**config.mk**
```make
export PLATFORM = asap7
export DESIGN_NAME = float_decode_stage
export DESIGN_NICKNAME = d
export VERILOG_FILES = /design/src/rtl/float_decode_stage.sv
export SDC_FILE = /design/constraint.sdc
export NUM_CORES = 1
export LEC_CHECK = 0
export BUFFER_PORTS_ARGS = -buffer_cell BUFx2_ASAP7_75t_R
export CAP_MARGIN = 20
export CORE_ASPECT_RATIO = 0.8
export CORE_MARGIN = 2
export CORE_UTILIZATION = 25
export CORNER = TC
export DETAILED_ROUTE_END_ITERATION = 6
export PLACE_DENSITY = 0.42
export SETUP_SLACK_MARGIN = 20.0
export SYNTH_ARGS = -nofsm -noshare
export SYNTH_HDL_FRONTEND = slang
export SYNTH_SLANG_ARGS = --single-unit
```
**constraint.sdc**
```tcl
# times in ps, capacitances in fF
create_clock -name clk_i -period 310 [get_ports clk_i]
set_input_delay 62 -clock clk_i [delete_from_list [all_inputs] [get_ports clk_i]]
set_output_delay 62 -clock clk_i [all_outputs]
set_load 1 [all_outputs]
```
**src/rtl/float_decode_stage.sv**
```systemverilog
// Registered RV32F/RV32D floating-point decode stage: decodes OP-FP and R4 fused
// multiply-add words into FPU unit selects and micro-ops, behind a 2-entry skid queue.
module float_decode_stage #(
  parameter bit          ENABLE_DOUBLE = 1'b0,
  parameter bit          ENABLE_FMA    = 1'b1,
  parameter int unsigned CNT_WIDTH     = 16
) (
  input  logic                 clk_i,
  input  logic                 rst_i,
  input  logic                 flush_i,
  input  logic                 instr_valid_i,
  input  logic [31:0]          instr_i,
  output logic                 instr_ready_o,
  input  logic [2:0]           frm_i,
  output logic                 issue_valid_o,
  input  logic                 issue_ready_i,
  output logic [3:1][4:0]      reg_src_o,
  output logic [4:0]           reg_dest_o,
  output logic                 is_double_o,
  output logic [2:0]           rm_o,
  output logic [5:0]           unit_valid_o,
  output logic [4:0]           op_o,
  output logic                 is_signed_o,
  output logic                 flag_o,
  output logic                 exception_generated_o,
  output logic [CNT_WIDTH-1:0] illegal_count_o
);

  localparam logic [6:0] OPC_OP_FP = 7'b1010011;

  localparam logic [5:0] U_ADD = 6'b000001;
  localparam logic [5:0] U_MUL = 6'b000010;
  localparam logic [5:0] U_CMP = 6'b000100;
  localparam logic [5:0] U_MIS = 6'b001000;
  localparam logic [5:0] U_CVT = 6'b010000;
  localparam logic [5:0] U_FMA = 6'b100000;

  localparam logic [4:0] OP_FADD   = 5'd1;
  localparam logic [4:0] OP_FSUB   = 5'd2;
  localparam logic [4:0] OP_FMUL   = 5'd3;
  localparam logic [4:0] OP_FMADD  = 5'd4;
  localparam logic [4:0] OP_FSGNJ  = 5'd8;
  localparam logic [4:0] OP_FSGNJN = 5'd9;
  localparam logic [4:0] OP_FSGNJX = 5'd10;
  localparam logic [4:0] OP_FMIN   = 5'd11;
  localparam logic [4:0] OP_FMAX   = 5'd12;
  localparam logic [4:0] OP_FEQ    = 5'd13;
  localparam logic [4:0] OP_FLT    = 5'd14;
  localparam logic [4:0] OP_FLE    = 5'd15;
  localparam logic [4:0] OP_FCLASS = 5'd16;
  localparam logic [4:0] OP_FMV_XW = 5'd17;
  localparam logic [4:0] OP_FMV_WX = 5'd18;
  localparam logic [4:0] OP_F2I    = 5'd19;
  localparam logic [4:0] OP_I2F    = 5'd20;
  localparam logic [4:0] OP_F2F    = 5'd21;

  typedef struct packed {
    logic [4:0] rs1;
    logic [4:0] rs2;
    logic [4:0] rs3;
    logic [4:0] rd;
    logic       is_double;
    logic [2:0] rm;
    logic [5:0] unit;
    logic [4:0] op;
    logic       is_signed;
    logic       flag;
    logic       exc;
  } entry_t;

  logic [6:0] opcode;
  logic [2:0] funct3;
  logic [4:0] funct5;
  logic [1:0] fmt;
  logic [4:0] rs2;
  logic       fmt_ok;
  logic       is_r4;

  assign opcode = instr_i[6:0];
  assign funct3 = instr_i[14:12];
  assign funct5 = instr_i[31:27];
  assign fmt    = instr_i[26:25];
  assign rs2    = instr_i[24:20];
  assign fmt_ok = (fmt == 2'b00) || ((fmt == 2'b01) && ENABLE_DOUBLE);
  // The four fused multiply-add opcodes differ only in bits [3:2].
  assign is_r4  = (opcode[6:4] == 3'b100) && (opcode[1:0] == 2'b11);

  entry_t     dec;
  logic       legal;
  logic       use_rm;
  logic [2:0] rm_res;

  assign rm_res = (funct3 == 3'b111) ? frm_i : funct3;

  always_comb begin
    // NOTE: every variable gets a default before any branch so no path leaves it
    // unassigned, which would otherwise infer a latch.
    dec     = '0;
    legal   = 1'b0;
    use_rm  = 1'b0;
    dec.rs1 = instr_i[19:15];
    dec.rs2 = rs2;
    dec.rd  = instr_i[11:7];

    if (opcode == OPC_OP_FP) begin
      legal = fmt_ok;
      case (funct5)
        5'b00000: begin dec.unit = U_ADD; dec.op = OP_FADD; use_rm = 1'b1; end
        5'b00001: begin dec.unit = U_ADD; dec.op = OP_FSUB; use_rm = 1'b1; end
        5'b00010: begin dec.unit = U_MUL; dec.op = OP_FMUL; use_rm = 1'b1; end
        5'b00100: begin
          dec.unit = U_MIS;
          case (funct3)
            3'b000:  dec.op = OP_FSGNJ;
            3'b001:  dec.op = OP_FSGNJN;
            3'b010:  dec.op = OP_FSGNJX;
            default: legal = 1'b0;
          endcase
        end
        5'b00101: begin
          dec.unit = U_CMP;
          case (funct3)
            3'b000:  dec.op = OP_FMIN;
            3'b001:  dec.op = OP_FMAX;
            default: legal = 1'b0;
          endcase
        end
        5'b10100: begin
          dec.unit = U_CMP;
          dec.flag = 1'b1;
          case (funct3)
            3'b010:  dec.op = OP_FEQ;
            3'b001:  dec.op = OP_FLT;
            3'b000:  dec.op = OP_FLE;
            default: legal = 1'b0;
          endcase
        end
        5'b11100: begin
          dec.unit = U_MIS;
          if (rs2 == 5'd0 && funct3 == 3'b001)                     dec.op = OP_FCLASS;
          else if (rs2 == 5'd0 && funct3 == 3'b000 && fmt == 2'b00) dec.op = OP_FMV_XW;
          else                                                      legal  = 1'b0;
        end
        5'b11110: begin
          dec.unit = U_MIS;
          dec.op   = OP_FMV_WX;
          if (!(rs2 == 5'd0 && funct3 == 3'b000 && fmt == 2'b00)) legal = 1'b0;
        end
        5'b11000, 5'b11010: begin
          dec.unit      = U_CVT;
          dec.op        = funct5[1] ? OP_I2F : OP_F2I;
          dec.is_signed = !rs2[0];
          use_rm        = 1'b1;
          if (rs2[4:1] != 4'd0) legal = 1'b0;
        end
        5'b01000: begin
          dec.unit = U_CVT;
          dec.op   = OP_F2F;
          use_rm   = 1'b1;
          if (!(ENABLE_DOUBLE && ((rs2 == 5'd1 && fmt == 2'b00) ||
                                  (rs2 == 5'd0 && fmt == 2'b01)))) legal = 1'b0;
        end
        default: legal = 1'b0;
      endcase
    end else if (ENABLE_FMA && is_r4) begin
      legal    = fmt_ok;
      dec.rs3  = instr_i[31:27];
      dec.unit = U_FMA;
      dec.op   = OP_FMADD + {3'b000, opcode[3:2]};
      use_rm   = 1'b1;
    end

    // Reserved rounding modes are only reachable through the dynamic frm path
    // or an explicit 101/110 funct3, and either way the instruction traps.
    if (use_rm) begin
      dec.rm = rm_res;
      if (rm_res[2] && (rm_res[1] || rm_res[0])) legal = 1'b0;
    end
    dec.is_double = (fmt == 2'b01);

    if (!legal) begin
      dec.unit      = '0;
      dec.op        = '0;
      dec.is_signed = 1'b0;
      dec.flag      = 1'b0;
      dec.rm        = '0;
      dec.is_double = 1'b0;
      dec.exc       = 1'b1;
    end
  end

  logic [1:0]           count_q, count_d;
  entry_t               head_q, head_d;
  entry_t               tail_q, tail_d;
  logic [CNT_WIDTH-1:0] cnt_q, cnt_d;
  logic                 accept;
  logic                 pop;

  assign instr_ready_o = (count_q != 2'd2);
  assign issue_valid_o = (count_q != 2'd0);
  assign accept        = instr_valid_i && instr_ready_o && !flush_i;
  assign pop           = issue_valid_o && issue_ready_i;

  always_comb begin
    count_d = count_q;
    head_d  = head_q;
    tail_d  = tail_q;
    cnt_d   = cnt_q;

    if (flush_i) begin
      count_d = 2'd0;
    end else begin
      case ({accept, pop})
        2'b10: begin
          if (count_q == 2'd0) head_d = dec;
          else                 tail_d = dec;
          count_d = count_q + 2'd1;
        end
        2'b01: begin
          head_d  = tail_q;
          count_d = count_q - 2'd1;
        end
        // Accept implies count<2 and pop implies count>0, so count is 1 here.
        2'b11:   head_d = dec;
        default: ;
      endcase
    end

    if (accept && dec.exc && (cnt_q != '1)) cnt_d = cnt_q + CNT_WIDTH'(1);
  end

  always_ff @(posedge clk_i) begin
    // NOTE: sequential state uses non-blocking assignments so every flop samples
    // the pre-edge values regardless of statement order.
    if (rst_i) begin
      count_q <= 2'd0;
      cnt_q   <= '0;
    end else begin
      count_q <= count_d;
      cnt_q   <= cnt_d;
    end
  end

  // NOTE: queue payload storage is deliberately not reset; outputs are masked by
  // issue_valid_o, so stale contents are never visible.
  always_ff @(posedge clk_i) begin
    head_q <= head_d;
    tail_q <= tail_d;
  end

  entry_t out;
  assign out = issue_valid_o ? head_q : '0;

  assign reg_src_o[1]          = out.rs1;
  assign reg_src_o[2]          = out.rs2;
  assign reg_src_o[3]          = out.rs3;
  assign reg_dest_o            = out.rd;
  assign is_double_o           = out.is_double;
  assign rm_o                  = out.rm;
  assign unit_valid_o          = out.unit;
  assign op_o                  = out.op;
  assign is_signed_o           = out.is_signed;
  assign flag_o                = out.flag;
  assign exception_generated_o = out.exc;
  assign illegal_count_o       = cnt_q;

endmodule

```
# Word level (Yosys, flattened, before mapping)
# Cells that the tools add are included.
[classes]
n_addsub = 4
eq_ne = 23
mux = 34
n_bitwise = 2
n_reduce_logical = 31
[op_table]
columns = ["operator", "n"]
rows = [
  ["38-bit one-hot mux with 3 select lines", 1],
  ["10-bit one-hot mux with 10 select lines", 1],
  ["38-bit two-way mux", 2],
  ["5-bit == test (second input constant)", 5],
  ["4-bit one-hot mux with 3 select lines", 2],
  ["11-bit two-way mux", 2],
  ["5-bit two-way mux", 4],
  ["18-bit two-way mux", 1],
  ["16-bit by 1-bit adder with 16-bit output (second input constant)", 1],
  ["16-bit != test (second input constant)", 1],
  ["1-bit two-way mux", 14],
  ["5-bit by 3-bit == test with 1-bit output (second input constant)", 2],
  ["1-bit logical AND", 10],
  ["5-bit zero test", 2],
  ["3-bit two-way mux", 3],
  ["4-bit one-hot mux with 2 select lines", 1],
  ["2-bit OR reduction", 4],
  ["7-bit == test (second input constant)", 1],
  ["2-bit == test (second input constant)", 3],
  ["3-bit == test (second input constant)", 2],
  ["1-bit one-hot mux with 6 select lines", 1],
  ["3-bit AND reduction", 2],
  ["3-bit OR reduction", 2],
  ["6-bit OR reduction", 1],
  ["20 further kinds", 26],
]
[totals]
regBits = 94
input_bits = 40
wordCells = 118

# Logic depth before layout (Yosys ltp)
# Gate-level depths: netlist of run 1.
[logic_depth]
word_depth = 12
ltp_mapped = 9

# Worst setup path before layout of run 1
# No wires, ideal clock.
[synth_path]
path_kind = "input port to flip-flop"
start = "input instr_i[14]"
end = "register head_q[8] (netlist bit)"
setup_ps = 20.8
arrival_time_ps = 288.4
t_required_ps = 289.2
path_slack_ps = 0.8
cell_stages = 8
n_path_buf = 2
cell_sequence = "BUFx4f AO211x2 OR5x1 AO21x1 AO211x2 BUFx6f OR4x1 AOI22x1"
[synth_between]
elab_chain_len = 12
elab_cells_between_ends = 23
classes_between = "eq/ne: 3; mux: 12; reduce/logical: 8"
[synth_lines]
columns = ["element", "line_no", "source"]
rows = [
  ["from (decl)", "12", "input logic [31:0] instr_i,"],
  ["3-bit zero test", "-", ""],
  ["1-bit logical AND (2 in series)", "141, 147", ""],
  ["1-bit two-way mux", "141, 147", ""],
  ["1-bit two-way mux", "140", "if (rs2 == 5'd0 && funct3 == 3'b001) dec.op = OP_FCLASS;"],
  ["1-bit one-hot mux with 6 select lines", "107", "case (funct5)"],
  ["1-bit two-way mux", "105", "if (opcode == OPC_OP_FP) begin"],
  ["1-bit two-way mux", "177", "if (rm_res[2] && (rm_res[1] || rm_res[0])) legal = 1'b0;"],
  ["1-bit two-way mux *", "175", "if (use_rm) begin"],
  ["18-bit two-way mux *", "181", "if (!legal) begin"],
  ["38-bit two-way mux", "215", "if (count_q == 2'd0) head_d = dec;"],
  ["38-bit one-hot mux with 3 select lines *", "213", "case ({accept, pop})"],
  ["to (signal assigned)", "247", "head_q <= head_d;"],
  ["to (decl)", "193", "entry_t head_q, head_d;"],
]
# Mark *: on every way between the ends. The rest lies on a longest branch, timed or not. The select of a mux whose other input is x is not followed.
# A chain may end at the register's enable or synchronous reset.

==> results.tsv, run 1 <==
stage	metric	value	unit
status	status	complete, no violations	
detailed_routing	TritonRoute pass-1 iters	3	
global_route	pin count of the biggest net entering global routing	37	
clock_network	# clock sinks	93	
layout	NumNets Final	767	
global_route	first-pass GRT wire length	3040	um
critical_path	critical path launch point type	register	
detailed_routing	final WL	2060	um
synth	Post-synth ARST share	0	%
synth	post-synthesis register bit count	93	
critical_path	crit-path max FO	8	
placed_design	# port buffers	95	
clock_network	CTS Buffer Depth	2	
detailed_routing	ANT nets after route	0	
detailed_routing	M4 wire length	173	um
placed_design	RePlAce Congestion	0.567	
layout	ANT cells	0	
detailed_routing	DR WL/cell	2.44	um
floorplan	Die Width	23.3	um
floorplan	I/O pin count	96	
sta	period utilization	95.0	%
detailed_routing	M3 wire len	911	um
placed_design	placed instance area	86.8	um^2
sta	Worst Skew	5.11	ps
global_route	overall global routing resource usage	5.25	%
floorplan	initial core utilization	25.7	%
flow_run	MaxCap Viol Count	0	
clock_network	worst skew pair latency	66	ps
hold_path	Hold Crit Class	in2reg	
critical_path	R2R setup slack	22	ps
sta	minimum clock period	294	ps
critical_path	Critical path origin	count_q[1]	
synth	Syn Nets	632	
clock_network	TritonCTS Buffers	9	
critical_path	Critical Path End	reg_src_o[11]	
critical_path	reg-to-reg endpoint	head_q[34]	
detailed_routing	M2 Routed Length	927	um
floorplan	core footprint	291	um^2
layout	layout cell share with drive strength beyond 1	40.6	%
sta	Final WS setup	15.5	ps
floorplan	row count	56	
sta	Least-Margin Pin Slew	106	ps
pwr	PD cells	9760	mW/mm^2
critical_path	r2r worst-path depth	8	
synth	Seq/Total Area, Yosys	36.4	%
clock_network	H-tree levels	3	
detailed_routing	First DRT Iteration DRCs	99	
sta	Final Hold Viols	0	
layout	final instance area	93.7	um^2
clock_network	Worst-path clk slew	31	ps
synth	Gate Count Post-Synth	592	
clock_network	hold-fix buffers at CTS	0	
global_route	number of global-route vias before repair	5418	
placed_design	Detail Placement HPWL	1510	um
detailed_routing	via count	5874	
sta	endpoints failing setup	0	
floorplan	Die Y	19.5	um
synth	Synth Flop Type	DFFHQNx1	
global_route	total congestion overflow	0	
placed_design	worst slack, placed	-8.55	ps
clock_network	CTS tree	done	
sta	final count of pins violating max slew	0	
clock_network	Root Driver	BUFx4	
critical_path	Arrival @ worst endpoint	232	ps
layout	area growth from synthesis to layout	25.6	%
critical_path	CP Class	reg2out	
sta	f_max	3400	MHz
critical_path	crit end category	output port	
critical_path	Reg-to-Reg Start	count_q[1]	
pwr	Leak	0.0892	uW
critical_path	Worst Path Required	248	ps
synth	Post-Syn Area	74.6	um^2
synth	number of distinct library cells after synthesis	40	
detailed_routing	Avg Vias per Cell	6.96	
sta	RSZ-0062 raised after global routing	true	
floorplan	Die ar.	453	um^2
pwr	Max VDD drop	2450	uV
sta	Slew HR	67.0	%
detailed_routing	DRC Markers	0	
synth	Ys Warns	1	
synth	Syn Area/Cell	0.126	um^2
-- cells by family (layout without fill, tap and decap cells) --
kind of cell	after synthesis	after routing	synth area share [%]
and+or+nand+nor	217	218	26.7
AOI/OAI and AO/OA	185	186	28.8
buffers and inverters	96	234	7.97
DFF	93	93	36.4
xor gates and xnor gates	1	1	0.215
-- final cells by class --
cell class	instances	area, um^2
clock buffers	13	1.66
clock inverters	3	0.292
fillers	1441	197
inverters	51	2.26
multi-input cells	405	43.4
flip-flops and latches	93	27.1
well taps	112	3.27
repair buffers	167	15.6
-- worst max-delay path, cell delays in order, from the launching register on --
cell      delay, ps
DFFHQNx1         62
AND2x6           38
BUFx16f          27
NOR2x1           12
BUFx2            21
-- synth_stat cells, drive strengths merged (6+ instances only) --
library cell | instances | area (um^2)
OA211 | 28 | 3.27
NOR2 | 67 | 5.92
INV | 51 | 2.25
AND3 | 32 | 2.80
AOI211 | 9 | 1.57
BUF | 45 | 3.70
OR4 | 11 | 1.12
OA21 | 28 | 2.86
NAND2 | 37 | 3.24
OAI21 | 16 | 1.87
AND2 | 15 | 1.31
DFFHQN | 93 | 27.1
OR5 | 6 | 0.700
OR3 | 28 | 2.46
AOI21 | 32 | 3.73
AOI22 | 9 | 1.31
AO21 | 48 | 4.20
AND4 | 9 | 0.919
-- state kept, by name, summed over array words and instances, names as in the netlist --
name	count
illegal_count_o	16
count_q	2
tail_q	37
head_q	38
-- metal layers --
metal / up-vias / share of wire (%) / global-route usage (%)
M7: - / 0 / 0
M1: 2339 / - / -
M5: 0 / 2.4 / 1.22
M4: 49 / 8.4 / 2.01
M3: 277 / 44 / 9.41
M6: 0 / 0 / 0
M2: 3209 / 45 / 13.1
-- worst min-delay path by stage --
stage	depth (start not counted)	endpoint	slack (ps)	from
3_3_place_gp	1	tail_q[5]	51	tail_q[5]
4_1_cts	2	tail_q[19]	12	instr_i[8]
2_1_floorplan	1	tail_q[2]	50	tail_q[2]
5_1_grt	2	tail_q[18]	10	instr_i[7]
6_report	2	tail_q[18]	15	instr_i[7]
3_5_place_dp	1	tail_q[2]	51	tail_q[2]
-- stage by stage --
stage          power (uW)  hold WS [ps]  setup TNS [ps]  util, %  cells
3_5_place_dp          675          51.3           -61.3     29.8    807
3_3_place_gp          673          51.0           -26.2     29.8    807
5_1_grt               946          9.73               0     32.2    844
2_1_floorplan         630          49.9               0        -    592
6_report              915          15.0               0     32.2    844
4_1_cts               907          11.6               0     31.0    828
-- cells in the final DEF, fill, tap and decap left out, types with 11 or more instances in the layout --
master    instances
DFFHQNx1         93
OA21x2           29
OR3x1            27
INVx1            49
OAI21x1          16
OA211x2          28
BUFx6f           15
AO21x1           47
NAND2x1          36
AOI21x1          32
AND2x2           14
BUFx2            76
OR4x1            11
AND3x1           32
NOR2x1           47
BUFx3            69
NOR2x2           21
-- what timing repair did --
action | 4_1_cts | 5_1_grt
resized for setup | 21 | 49
endpoints found under the setup margin | 72 | 72
pin swaps | 2 | 9
cloned | 1 | 5
setup buffers | 4 | 11
-- power by group --
part / total [uW] / leakage, uW / internal (uW) / switching, uW
clock: 234 / 0.00249 / 105 / 129
combinational: 193 / 0.0657 / 103 / 89.1
sequential: 488 / 0.0210 / 441 / 46.4
total: 915 / 0.0892 / 650 / 264
(Power assumes the default switching activity.)
==> inputs of run 2 (changes only) <==
==> constraint.sdc (replaced) <==
# times in ps, capacitances in fF
create_clock -name clk_i -period 310 [get_ports clk_i]
set_input_delay 15.5 -clock clk_i [delete_from_list [all_inputs] [get_ports clk_i]]
set_output_delay 15.5 -clock clk_i [all_outputs]
set_load 1 [all_outputs]
==> run 2 against run 1 <==
Sequential power is 0.8% lower; design area down 3.5%; non-clock buffer count increased by 5; first-iteration DRC count up 26%; largest cell class unchanged; critical endpoint is now head_q[15]; die area is the same; via count rose by 1.5%; critical path type is now reg2reg; wire length shrank 1.3%; core utilization decreased by 1.1 points; global-route usage about the same.
==> results.tsv, run 2 (synthesis results as in run 1) <==
stage	metric	value	unit	change
status	status	complete, no violations		unchanged
detailed_routing	First DRT Iteration DRCs	125		was 99
floorplan	Die ar.	453	um^2	unchanged
sta	Slew HR	66.3	%	was 67.0%
detailed_routing	via count	5962		was 5874
placed_design	RePlAce Congestion	0.546		was 0.567
critical_path	R2R setup slack	23	ps	was 22 ps
layout	ANT cells	0		unchanged
detailed_routing	M3 wire len	865	um	was 911 um
hold_path	Hold Path Origin	instr_i[18]		was instr_i[7]
global_route	overall global routing resource usage	5.29	%	was 5.25%
sta	Final Hold Viols	0		unchanged
sta	minimum clock period	287	ps	was 294 ps
clock_network	Worst-path clk slew	30	ps	was 31 ps
critical_path	r2r worst-path depth	7		was 8
floorplan	Die Y	19.5	um	unchanged
detailed_routing	M2 Routed Length	960	um	was 927 um
sta	f_max	3480	MHz	was 3400 MHz
layout	NumNets Final	771		was 767
clock_network	# clock sinks	93		unchanged
layout	layout cell share with drive strength beyond 1	37.8	%	was 40.6%
detailed_routing	final WL	2040	um	was 2060 um
layout	Filler cells	1350		was 1441
pwr	PD cells	10200	mW/mm^2	was 9760 mW/mm^2
global_route	pin count of the biggest net entering global routing	39		was 37
critical_path	Worst Path Required	365	ps	was 248 ps
detailed_routing	ANT nets after route	0		unchanged
critical_path	crit-path max FO	25		was 8
sta	RSZ-0062 raised after global routing	true		unchanged
pwr	Max VDD drop	3660	uV	was 2450 uV
hold_path	hold path cells	4		was 2
floorplan	row count	56		unchanged
critical_path	reg-to-reg endpoint	head_q[15]		was head_q[34]
clock_network	CTS Buffer Depth	2		unchanged
global_route	total congestion overflow	0		unchanged
layout	max reg flops	38		unchanged
clock_network	CTS tree	done		unchanged
hold_path	Hold EP	tail_q[36]		was tail_q[18]
layout	area growth from synthesis to layout	21.1	%	was 25.6%
critical_path	Arrival @ worst endpoint	342	ps	was 232 ps
critical_path	crit end category	register		was output port
clock_network	TritonCTS Buffers	9		unchanged
sta	period utilization	92.7	%	was 95.0%
floorplan	initial core utilization	25.7	%	unchanged
sta	Final WS setup	22.7	ps	was 15.5 ps
placed_design	Detail Placement HPWL	1470	um	was 1510 um
placed_design	# port buffers	95		unchanged
detailed_routing	DR WL/cell	2.40	um	was 2.44 um
sta	setup TNS	0	ps	unchanged
pwr	Leak	0.0805	uW	was 0.0892 uW
flow_run	MaxCap Viol Count	0		unchanged
critical_path	CP Class	reg2reg		was reg2out
clock_network	worst skew pair latency	66	ps	about the same
floorplan	I/O pin count	96		unchanged
sta	endpoints failing setup	0		unchanged
detailed_routing	M4 wire length	147	um	was 173 um
global_route	first-pass GRT wire length	3080	um	was 3040 um
clock_network	Root Driver	BUFx4		unchanged
layout	commonest non-fill, non-tap cell in the layout	BUFx2		was DFFHQNx1
sta	Worst Skew	5.05	ps	was 5.11 ps
clock_network	H-tree levels	3		unchanged
critical_path	critical path launch point type	register		unchanged
layout	commonest non-fill, non-tap cells in the layout	146 x BUFx2, 93 x DFFHQNx1, 67 x NOR2x1		was 93 x DFFHQNx1, 76 x BUFx2, 69 x BUFx3
sta	final count of pins violating max slew	0		unchanged
placed_design	worst slack, placed	19.7	ps	was -8.55 ps
detailed_routing	DRC Markers	0		unchanged
detailed_routing	Avg Vias per Cell	7.03		was 6.96
detailed_routing	TritonRoute pass-1 iters	4		was 3
hold_path	Hold Crit Class	in2reg		unchanged
floorplan	core footprint	291	um^2	unchanged
layout	Reg with most FFs	head_q		unchanged
sta	Least-Margin Pin Slew	108	ps	was 106 ps
floorplan	Die Width	23.3	um	unchanged
global_route	number of global-route vias before repair	5496		was 5418
critical_path	Reg-to-Reg Start	count_q[1]		unchanged
## run 2: cell types whose count changed in the layout (fill, tap and decap cells not counted), sizes merged
cell / before / now
CKINVDC: 0 / 1
OA21: 29 / 28
INV: 54 / 52
BUF: 180 / 186
## run 2: cell type report
cell class                      count  area [um^2]  share of cell area (%)
Clock buffer                       14         2.01                    2.23
Clock inverter                      2        0.423                   0.468
Inverter                           51         2.25                    2.48
Multi-Input combinational cell    404         41.8                    46.2
Sequential cell                    93         27.1                    30.0
Tap cell                          112         3.27                    3.61
Timing Repair Buffer              172         13.5                    15.0
## run 2: worst max-delay path, cell delays in order, from the launching register on
cell	delay (ps)
DFFHQNx1	71
BUFx3	28
OA211x2	42
OR2x2	33
BUFx6f	27
OR3x1	38
OAI21x1	9
AO21x1	18
## run 2: worst max path at each step
stage	from	end	slack, ps
after floorplan	count_q[0]	head_q[27]	20
after global placement	count_q[0]	illegal_count_o[6]	24
after detailed placement	count_q[0]	illegal_count_o[6]	20
after CTS	count_q[1]	unit_valid_o[0]	20
after global routing	count_q[1]	illegal_count_o[6]	14
final	count_q[1]	head_q[15]	23
## run 2: repair_timing
action,in CTS,in global routing
endpoints found under the setup margin,39,59
hold buffers,45,3
setup buffers,1,7
resized for setup,6,2
hold endpoints to repair,42,3
pin swaps,0,4
cloned,0,1
## run 2: per-layer routing
layer | track usage, % | vias up | part of all wire, %
M1 | - | 2346 | -
M2 | 13.6 | 3289 | 47
M3 | 9.21 | 273 | 42
M4 | 1.77 | 54 | 7.2
M5 | 1.41 | 0 | 3.1
M6 | 0 | 0 | 0
M7 | 0 | - | 0
## run 2: stage by stage
stage	std cells	utilization, %	hold WS, ps	power [uW]	instance area (um^2)
final	848	31.1	5.04	922	90.4
after global routing	848	31.1	0.631	955	90.4
after CTS	837	30.7	0.333	929	89.4
after detailed placement	775	28.7	38.1	667	83.5
after global placement	775	28.7	37.4	665	83.5
after floorplan	592	-	12.4	628	74.6
## run 2: report_power, final
| group | internal, uW | switching, uW | leakage [uW] |
|---|---|---|---|
| clock network | 130 | 127 | 0.00298 |
| logic | 94.5 | 86.2 | 0.0566 |
| registers | 441 | 42.2 | 0.0210 |
